[src/rtl/ram_ctrl_pkg.sv]
// Shared types and default sizes for the program RAM controller.
package ram_ctrl_pkg;

    localparam int DEFAULT_ADDR_WIDTH = 4;
    localparam int DEFAULT_DATA_WIDTH = 8;

    typedef enum logic [1:0] {
        CPU_RUN,
        MAN_IDLE,
        MAN_WRITE,
        CLEAR
    } state_t;

endpackage

[src/rtl/button_edge_detect.sv]
// Rising-edge detector for a vector of already-synchronised buttons.
module button_edge_detect #(
    parameter int WIDTH = 3
) (
    input  logic             clk,
    input  logic             rst_n,
    input  logic [WIDTH-1:0] btn,
    output logic [WIDTH-1:0] rise
);

    logic [WIDTH-1:0] btn_q;

    always_ff @(posedge clk) begin
        if (!rst_n) begin
            btn_q <= '0;
        end else begin
            btn_q <= btn;
        end
    end

    assign rise = btn & ~btn_q;

endmodule

[src/rtl/ram_program_controller.sv]
// Arbitrates the program RAM between the CPU and the front-panel programmer.
module ram_program_controller
    import ram_ctrl_pkg::*;
#(
    parameter int                    ADDR_WIDTH  = DEFAULT_ADDR_WIDTH,
    parameter int                    DATA_WIDTH  = DEFAULT_DATA_WIDTH,
    parameter logic [DATA_WIDTH-1:0] CLEAR_VALUE = '0
) (
    input  logic                  clk,
    input  logic                  rst_n,
    input  logic                  manual_mode,
    input  logic                  cpu_boundary,
    input  logic                  btn_write,
    input  logic                  btn_set_addr,
    input  logic                  btn_clear,
    input  logic [ADDR_WIDTH-1:0] addr_switches,
    input  logic [DATA_WIDTH-1:0] prog_switches,
    input  logic [ADDR_WIDTH-1:0] cpu_address,
    input  logic                  cpu_write,
    input  logic [DATA_WIDTH-1:0] cpu_data,
    output logic [ADDR_WIDTH-1:0] ram_address,
    output logic                  ram_write,
    output logic [DATA_WIDTH-1:0] ram_wdata,
    output logic                  cpu_stall,
    output logic [ADDR_WIDTH-1:0] prog_address,
    output logic                  busy
);

    state_t                state_q, state_d;
    logic [ADDR_WIDTH-1:0] prog_address_q, prog_address_d;
    logic [ADDR_WIDTH-1:0] sweep_q, sweep_d;
    logic [DATA_WIDTH-1:0] wdata_q, wdata_d;
    logic [2:0]            btn_rise;
    logic                  ev_write, ev_set_addr, ev_clear;

    button_edge_detect #(.WIDTH(3)) u_edges (
        .clk   (clk),
        .rst_n (rst_n),
        .btn   ({btn_clear, btn_set_addr, btn_write}),
        .rise  (btn_rise)
    );

    assign ev_write    = btn_rise[0];
    assign ev_set_addr = btn_rise[1];
    assign ev_clear    = btn_rise[2];

    always_ff @(posedge clk) begin
        if (!rst_n) begin
            state_q        <= CPU_RUN;
            prog_address_q <= '0;
            sweep_q        <= '0;
            wdata_q        <= '0;
        end else begin
            state_q        <= state_d;
            prog_address_q <= prog_address_d;
            sweep_q        <= sweep_d;
            wdata_q        <= wdata_d;
        end
    end

    // Event priority in MAN_IDLE is clear > set_addr > write; only the winner acts.
    always_comb begin
        state_d        = state_q;
        prog_address_d = prog_address_q;
        sweep_d        = sweep_q;
        wdata_d        = wdata_q;
        ram_address    = cpu_address;
        ram_write      = cpu_write;
        ram_wdata      = cpu_data;
        case (state_q)
            CPU_RUN: begin
                if (manual_mode && cpu_boundary) begin
                    state_d = MAN_IDLE;
                end
            end
            MAN_IDLE: begin
                ram_address = prog_address_q;
                ram_wdata   = prog_switches;
                ram_write   = 1'b0;
                if (ev_clear) begin
                    sweep_d = '0;
                    state_d = CLEAR;
                end else if (ev_set_addr) begin
                    prog_address_d = addr_switches;
                end else if (ev_write) begin
                    wdata_d = prog_switches;
                    state_d = MAN_WRITE;
                end else if (!manual_mode) begin
                    state_d = CPU_RUN;
                end
            end
            MAN_WRITE: begin
                ram_address    = prog_address_q;
                ram_wdata      = wdata_q;
                ram_write      = 1'b1;
                prog_address_d = prog_address_q + 1'b1;
                state_d        = MAN_IDLE;
            end
            CLEAR: begin
                ram_address = sweep_q;
                ram_wdata   = CLEAR_VALUE;
                ram_write   = 1'b1;
                sweep_d     = sweep_q + 1'b1;
                if (sweep_q == {ADDR_WIDTH{1'b1}}) begin
                    prog_address_d = '0;
                    state_d        = MAN_IDLE;
                end
            end
            default: begin
                state_d = CPU_RUN;
            end
        endcase
    end

    assign cpu_stall    = (state_q != CPU_RUN);
    assign busy         = (state_q == MAN_WRITE) || (state_q == CLEAR);
    assign prog_address = prog_address_q;

endmodule

[config.mk]
export PLATFORM = ihp-sg13g2
export DESIGN_NAME = ram_program_controller
export DESIGN_NICKNAME = d
export VERILOG_FILES = /design/src/rtl/ram_ctrl_pkg.sv /design/src/rtl/button_edge_detect.sv /design/src/rtl/ram_program_controller.sv
export SDC_FILE = /design/constraint.sdc
export NUM_CORES = 1
export LEC_CHECK = 0
export BUFFER_PORTS_ARGS = -buffer_cell sg13g2_buf_2
export CORE_UTILIZATION = 35
export DETAILED_ROUTE_END_ITERATION = 10
export GPL_TIMING_DRIVEN = 0
export PLACE_DENSITY = 0.54
export SYNTH_ARGS = -nofsm -noshare
export SYNTH_HDL_FRONTEND = slang
export SYNTH_SLANG_ARGS = --single-unit
[constraint.sdc]
create_clock -name clk -period 1.4 [get_ports clk]
set_input_delay 0.07 -clock clk [delete_from_list [all_inputs] [get_ports clk]]
set_output_delay 0.07 -clock clk [all_outputs]
set_load 0.03 [all_outputs]
# After elaboration in Yosys (flattened, before gate mapping)
# Index checks and enable logic that the tools add are counted.
# totals
reg_bits,21
input_bits,32
elab_cells,50
# classes
add_sub_neg,2
eq_ne,11
n_mux,16
bitwise_logic,4
n_reduce_logical,12
# op_table
op,n
one-hot mux 8 bit (3 select lines),1
two-way mux 4 bit,4
one-hot mux 4 bit (2 select lines),2
two-way mux 2 bit,6
one-hot mux 4 bit (3 select lines),1
AND reduction 4 bit,3
"inequality test 2 bit, second input constant",5
"adder 4 x 1 -> 4 bit, second input constant",2
one-hot mux 2 bit (4 select lines),1
"equality test 2 bit, second input constant",2
"equality test 4 bit, second input constant",1
"inequality test 4 bit, second input constant",1
nonzero test 2 bit,2
OR reduction 2 bit,2
AND 3 bit,1
"inequality test 3 bit, second input constant",1
NOT 3 bit,1
nonzero test 3 bit,1
"equality test 2 x 1 -> 1 bit, second input constant",1
zero test 2 bit,1
NOT 1 bit,2
one-hot mux 1 bit (2 select lines),1
AND reduction 2 bit,1
logical AND 1 bit,1
logical OR 1 bit,1

# Longest topological paths before layout
# Gate-level depths: netlist (run 1).
# depth
depth_word,6
mapped_depth,6
depth_no_buf,4

# Hierarchy
# A second synthesis (run 1) with hierarchy kept.
# unflattened
hier_cells,181
hier_area_um2,2556.3
# by_module_without_submodules
mod,instances,cells_per_inst,area_per_inst_um2,seq_area_each_um2
ram_program_controller,1,171,2336.8,881.8
button_edge_detect,1,10,219.5,147.0

# Least setup slack after synthesis (run 1)
# No wires, ideal clock.
# synth_path
path_type,reg-to-output
startpoint,register state_q[1]
endpoint,output ram_wdata[0]
arrival_time_ns,0.998
required_time_ns,1.330
path_slack_ns,0.332
path_stages_with_launch,6
n_path_buf,2
path_cell_list,dfrbpq_1 > buf_2 > buf_1 > and2_1 > a21oi_1 > o21ai_1
# synth_via
elab_chain_cells,2
word_cells_on_any_way,4
classes_between,3 x eq/ne; 1 x mux
# synth_lines
element,line_no,source
start: declaration,ram_program_controller.sv:29,"state_t state_q, state_d;"
start signal: assignment,ram_program_controller.sv:54,state_q <= state_d;
equality test 2 bit or equality test 2 x 1 -> 1 bit (tied branches),ram_program_controller.sv:70,case (state_q)
one-hot mux 8 bit (3 select lines) (*),ram_program_controller.sv:70,
end: declaration,ram_program_controller.sv:23,"output logic [DATA_WIDTH-1:0] ram_wdata,"
# Mark *: on every way between the ends. The rest lies on a longest branch, timed or not.

# Worst setup path in the final report (run 1)
# layout_path
startpoint,register state_q[1]
endpoint,output ram_address[2]
# layout_via
elab_chain_cells,3
word_cells_on_any_way,5
classes_between,3 x eq/ne; 1 x mux; 1 x reduce/logical
# layout_lines
element,line_no,source
equality test 2 bit or equality test 2 x 1 -> 1 bit (tied branches),ram_program_controller.sv:70,
OR reduction 2 bit (no source line),-,
one-hot mux 4 bit (2 select lines) (*),ram_program_controller.sv:70,
end: declaration,ram_program_controller.sv:21,"output logic [ADDR_WIDTH-1:0] ram_address,"
# Marks and branches as above.

==> impl_metrics.json, run 1 <==
{
  "status": "finished clean",
  "ys.flop_type": "dfrbpq_1",
  "path_max_fanout": 8,
  "grt_max_degree": 9,
  "hold_depth": 2,
  "drc": 0,
  "taps": 0,
  "max_freq_ghz": 0.780,
  "stdcell_area_um2": 3390,
  "yosysTopAreaCellShare_pct": 40.5,
  "tightest_slew_ps": 280,
  "routed_wl_um": 5970,
  "p_total_mw": 1.42,
  "clk_pin_slew_worst_paths_ps": 40,
  "min_period_ps": 1280,
  "fin_nets": 304,
  "initialDrtViolationCount": 41,
  "hold_viol": 0,
  "cts-root-buf": "buf_4",
  "finClkSkew_ps": 3.83,
  "dp_hpwl_um": 4770,
  "post_synth.cell_area_avg_um2": 14.0,
  "holdCritStartpoint": "btn_write",
  "path_class": "flip-flop to output port",
  "synth_top_cell_by_area": "dfrbpq_1",
  "r2r_slack_ps": 200,
  "die-width_um": 120,
  "rsz0062_at_grt": "no",
  "holdCritPathClass": "input pin to flip-flop",
  "clock_sinks": 21,
  "syn_inst": 182,
  "synth_area_um2": 2540,
  "grt_use_total_pct": 5.78,
  "area_delta_synth_final_pct": 33.2,
  "rows": 22,
  "htree_levels": 2,
  "seq_area_frac_synth_pct": 40.5,
  "cp-end-kind": "output port",
  "antenna_cells": 0,
  "final_max_slew_viol_count": 0,
  "tns_ps": 0,
  "p_leak_nw": 240,
  "ctsHoldBuffers": 0,
  "insertion_delay_ps": 190,
  "gp_congestion": 0.493,
  "max-clock-path-buffers": 2,
  "die-height_um": 120,
  "grt_pass1_wl_um": 9200,
  "via_per_inst": 5.33,
  "drive_gt1_share_pct": 27.8,
  "placed_area_um2": 3220,
  "maxCapViolCount": 0,
  "yosysWarnings": 1,
  "required_ps": 1330,
  "start_util_pct": 36.0,
  "hold_end": "u_edges.btn_q[0]",
  "ys_ff_latch": 21,
  "antenna_found_initial": 0,
  "detail_route.first_pass.iterations": 4,
  "die_area_um2": 14500,
  "wl_per_cell_um": 21.9,
  "globalRouteOverflowTotal": 0,
  "finalSetupViolations": 0,
  "startpoint_type": "flip-flop",
  "arrival_ps": 1210,
  "synth_area_leaders": "dfrbpq_1 40%, a21oi_1 9.6%, o21ai_1 6.1%",
  "grt_pass1_vias": 1539,
  "reg2reg_depth": 9,
  "crit_start": "state_q[1]",
  "post-route-period-util_pct": 91.5,
  "peakVddDrop_mv": 4.69,
  "relSlewSlack_pct": 88.8,
  "io_buffers": 50,
  "core_area_um2": 7070,
  "top_level_ports": 51,
  "yosysUniqueCellTypes": 28,
  "cts_buffers": 5,
  "final_antenna_net_count": 0,
  "power_density_nw_per_um2": 420,
  "drv_fanout": 0,
  "final_core_util_pct": 47.9,
  "num_vias": 1455,
  "timing.rr.start": "state_q[0]",
  "cts_tree": "built",
  "holdWs_ps": 35.2,
  "rr_endpoint": "wdata_q[4]"
}
## cells in the mapped netlist, types with 2 or more instances
master,n
a21o_1,5
a21oi_1,27
a22oi_1,9
and2_1,11
buf_1,6
buf_8,2
dfrbpq_1,21
inv_1,10
mux2_1,5
nand2_1,20
nand2b_1,15
nand3_1,3
nand3b_1,2
nor2_1,13
nor2b_1,3
nor2b_2,2
o21ai_1,17
## state kept, by name, indices dropped and copies added (netlist names)
register,count
prog_address,4
state_q,2
wdata_q,8
u_edges.btn_q,3
sweep_q,4
## kinds of logic (layout without fill, tap and decap cells)
group / Yosys count / after routing / synth area share (%)
XOR/XNOR: 1 / 1 / 0.571
multiplexers: 5 / 5 / 3.57
AND/OR/NAND/NOR: 76 / 76 / 26.4
flip-flops: 21 / 21 / 40.5
buffers and inverters: 19 / 90 / 6.07
AO/OA/AOI/OAI: 59 / 59 / 22.6
other: 1 / 21 / 0.286
## layer usage
metal   track usage, %  wire length, um  up-vias
Metal4               0               37        0
Metal5               0                0        -
Metal2            12.6             2980      645
Metal1               -                -      800
Metal3            10.7             2950       10
## worst max-delay path by stage
| stage | to | cells past startpoint |
|---|---|---|
| floorplan | ram_wdata[0] | 5 |
| global placement | ram_address[3] | 5 |
| global route | ram_wdata[3] | 8 |
| finish | ram_address[2] | 8 |
| detailed placement | wdata_q[3] | 8 |
| CTS | wdata_q[3] | 8 |
## cell type report
type | count | area (um^2)
clock inverters | 3 | 16.3
flip-flops and latches | 21 | 1030
multi-input cells | 141 | 1360
tie cells | 21 | 152
repair buffers | 63 | 601
inverters | 10 | 54.4
clock buffers | 5 | 72.6
plain buffers | 9 | 103
fillers | 463 | 3680
## through the flow
step,setup slack [ps],cells
2_1_floorplan,332,202
3_3_place_gp,210,252
3_5_place_dp,-93.0,263
4_1_cts,2.36,271
5_1_grt,15.5,273
6_report,118,273
## critical path, stage by stage, from the launching register on
cell,delay [ps]
dfrbpq_2,210
buf_2,90
buf_4,120
buf_1,100
buf_4,130
mux2_1,160
nor2_1,60
a21oi_1,40
buf_2,120
## cell usage in the layout, fill, tap and decap left out, types with 3 or more instances in the layout
cell type	synthesis	final
a22oi_1	9	9
buf_8	2	3
nand2b_1	15	15
buf_4	0	9
tiehi	1	21
mux2_1	5	5
and2_1	11	11
nor2_1	13	12
buf_2	1	57
nand2_1	20	20
nor2b_1	3	3
a21oi_1	27	27
inv_1	10	13
dfrbpq_1	21	20
buf_1	6	8
nand3_1	3	3
a21o_1	5	5
o21ai_1	17	17
## where the power goes
part	total (mW)	switching [mW]	internal, mW
clock network	0.279	0.140	0.138
registers	0.844	0.0117	0.832
logic	0.298	0.171	0.127
total	1.42	0.323	1.10
## timing repair
action | 4_1_cts | 5_1_grt
pin swaps | 1 | 1
cloned | 0 | 0
resized for setup | 7 | 11
setup buffers | 0 | 2
setup endpoints to repair | 18 | 18
Note: power is estimated with default switching activity, not from simulation.
==> run 2, diff against run 1 <==
--- a/config.mk
+++ b/config.mk
@@ -12,4 +12,5 @@
 export PLACE_DENSITY = 0.54
 export SYNTH_ARGS = -nofsm -noshare
 export SYNTH_HDL_FRONTEND = slang
+export SYNTH_HIERARCHICAL = 1
 export SYNTH_SLANG_ARGS = --single-unit
==> run 2 against run 1 <==
Total power decreased by 0.86%. Register-to-register slack gained 60 ps. Critical path depth shrank 1. Hold slack got worse by 8.4 ps. Design area down 0.11%. Routed wire length up 2.2%. Via count is 0.62% lower. Synthesized cell count shrank 0.55%. Maximum frequency fell by 1.0%. Core utilization shrank 0.051 points. Combinational power shrank 5%. Critical path type unchanged. Critical endpoint is now ram_wdata[7]. Highest routed layer unchanged.
==> impl_metrics.json, run 2 <==
{
  "slowest_delay_ps": 230,
  "globalRouteOverflowTotal": 0,
  "path_cells": "buf_1, buf_2, buf_1, buf_2, nand3_1, o21ai_1, buf_2",
  "path_max_fanout": 8,
  "detail_route.first_pass.iterations": 4,
  "top_level_ports": 51,
  "routed_wl_um": 6100,
  "die_area_um2": 14500,
  "rsz0062_at_grt": "no",
  "path_buf_inv": 5,
  "ys_ff_latch": 21,
  "holdWs_ps": 26.7,
  "drv_fanout": 0,
  "core_area_um2": 7070,
  "final_cell_mix": "60 x buf_2, 27 x a21oi_1, 21 x tiehi",
  "startpoint_type": "flip-flop",
  "drc": 0,
  "fin_nets": 305,
  "initialDrtViolationCount": 54,
  "cts_buffers": 5,
  "relSlewSlack_pct": 92.0,
  "path_class": "flip-flop to output port",
  "p_leak_nw": 237,
  "tightest_slew_ps": 202,
  "yosysUniqueCellTypes": 30,
  "cp_slowest_cell": "dfrbpq_2",
  "yosys.cell_count.top_type": "a21oi_1",
  "cp-endpoint": "ram_wdata[7]",
  "status": "finished clean",
  "timing.rr.start": "u_edges/btn_q[1]",
  "crit_top_cell": "buf_2",
  "final_antenna_net_count": 0,
  "crit_start": "state_q[0]",
  "insertion_delay_ps": 190,
  "yosysWarnings": 4,
  "final_max_slew_viol_count": 0,
  "antenna_found_initial": 0,
  "grt_pass1_vias": 1463,
  "clock_sinks": 21,
  "largest_reg_flops": 8,
  "post_synth.cell_area_avg_um2": 14.1,
  "peakVddDrop_mv": 3.28,
  "holdCritStartpoint": "btn_set_addr",
  "die-height_um": 120,
  "io_buffers": 50,
  "syn_inst": 181,
  "grt_max_degree": 9,
  "wl_per_cell_um": 22.3,
  "die-width_um": 120,
  "hold_depth": 2,
  "max-clock-path-buffers": 2,
  "cts_tree": "built",
  "reg2reg_depth": 7,
  "arrival_ps": 1220,
  "htree_levels": 2,
  "grt_pass1_wl_um": 9530,
  "maxCapViolCount": 0,
  "required_ps": 1330,
  "synth_area_leaders": "dfrbpq_1 40%, a21oi_1 9.6%, o21ai_1 6.0%",
  "multi_input_area_um2": 1390,
  "ys.flop_type": "dfrbpq_1",
  "clk_pin_slew_worst_paths_ps": 40,
  "via_per_inst": 5.28,
  "area_delta_synth_final_pct": 32.3,
  "dp_hpwl_um": 4970,
  "final_core_util_pct": 47.9,
  "tns_ps": 0,
  "path_depth": 7,
  "seq_area_frac_synth_pct": 40.2,
  "final-seq-area_um2": 1030,
  "crit_family": "buffers and inverters",
  "num_vias": 1446,
  "gp_congestion": 0.492,
  "metal4WireLength_um": 123,
  "start_util_pct": 36.2,
  "r2r_slack_ps": 260,
  "yosysTopAreaCellShare_pct": 40.2,
  "rr_endpoint": "wdata_q[6]",
  "cts-root-buf": "buf_4",
  "taps": 0,
  "cp-end-kind": "output port",
  "wl_metal2_um": 3420,
  "ctsHoldBuffers": 0,
  "max_freq_ghz": 0.772,
  "antenna_cells": 0,
  "wl_metal3_um": 2560,
  "rows": 22,
  "post-route-period-util_pct": 92.5,
  "finClkSkew_ps": 4.41,
  "top_register": "wdata_q",
  "holdCritPathClass": "input pin to flip-flop",
  "power_density_nw_per_um2": 417,
  "grt_use_total_pct": 6.10,
  "synth_area_um2": 2560,
  "finalSetupViolations": 0,
  "min_period_ps": 1290,
  "drive_gt1_share_pct": 28.5,
  "hold_viol": 0,
  "ys_top_cells_by_count": "27 x a21oi_1, 21 x dfrbpq_1, 17 x o21ai_1",
  "mostFrequentLayoutCell": "buf_2",
  "fillers": 481,
  "synth_top_cell_by_area": "dfrbpq_1"
}
## run 2: repair_timing
action                     in CTS  in global routing
setup endpoints to repair      11                 17
pin swaps                       0                  1
setup buffers                   0                  4
resized for setup               6                  6
## run 2: final cells by class
cell class	instances	area share, %
Sequential cell	21	30.5
Tie cell	21	4.51
Clock buffer	5	2.15
Buffer	11	3.06
Timing Repair Buffer	66	17.6
Multi-Input combinational cell	144	41.0
Clock inverter	3	0.483
Inverter	3	0.644
## run 2: worst min-delay path by stage
| stage | slack (ps) | end |
|---|---|---|
| 2_1_floorplan | 160 | u_edges/btn_q[0] |
| 3_3_place_gp | 230 | u_edges/btn_q[2] |
| 3_5_place_dp | 230 | u_edges/btn_q[1] |
| 4_1_cts | 20 | u_edges/btn_q[1] |
| 5_1_grt | 20 | u_edges/btn_q[1] |
| 6_report | 30 | u_edges/btn_q[1] |
## run 2: power breakdown
group / switching [mW] / internal (mW)
Clock: 0.144 / 0.138
Sequential: 0.00998 / 0.833
Combinational: 0.165 / 0.119
Total: 0.319 / 1.09
## run 2: cell families (layout without fill, tap and decap cells)
logic type      after synthesis  count (layout)  share of synthesized area, %
buf+inv                      14              88                          4.90
compound gates               53              53                          20.0
flops                        21              21                          40.2
other cells                   2              21                         0.568
mux                           6               6                          4.26
simple gates                 85              85                          30.0
## run 2: per-stage QoR
stage	instances	worst slack [ps]	power [mW]	cell area (um^2)
final	274	105	1.41	3380
after CTS	270	4.44	1.42	3330
after detailed placement	262	30.0	1.13	3240
after global routing	274	12.7	1.48	3380
after global placement	250	258	1.12	3150
after floorplan	200	326	1.02	2690
## run 2: routing by layer
metal | GRT usage (%) | share of wire (%) | vias to the layer above
Metal5 | 0 | 0 | -
Metal4 | 0 | 2.0 | 0
Metal1 | - | - | 802
Metal2 | 15.9 | 56 | 619
Metal3 | 9.28 | 42 | 25
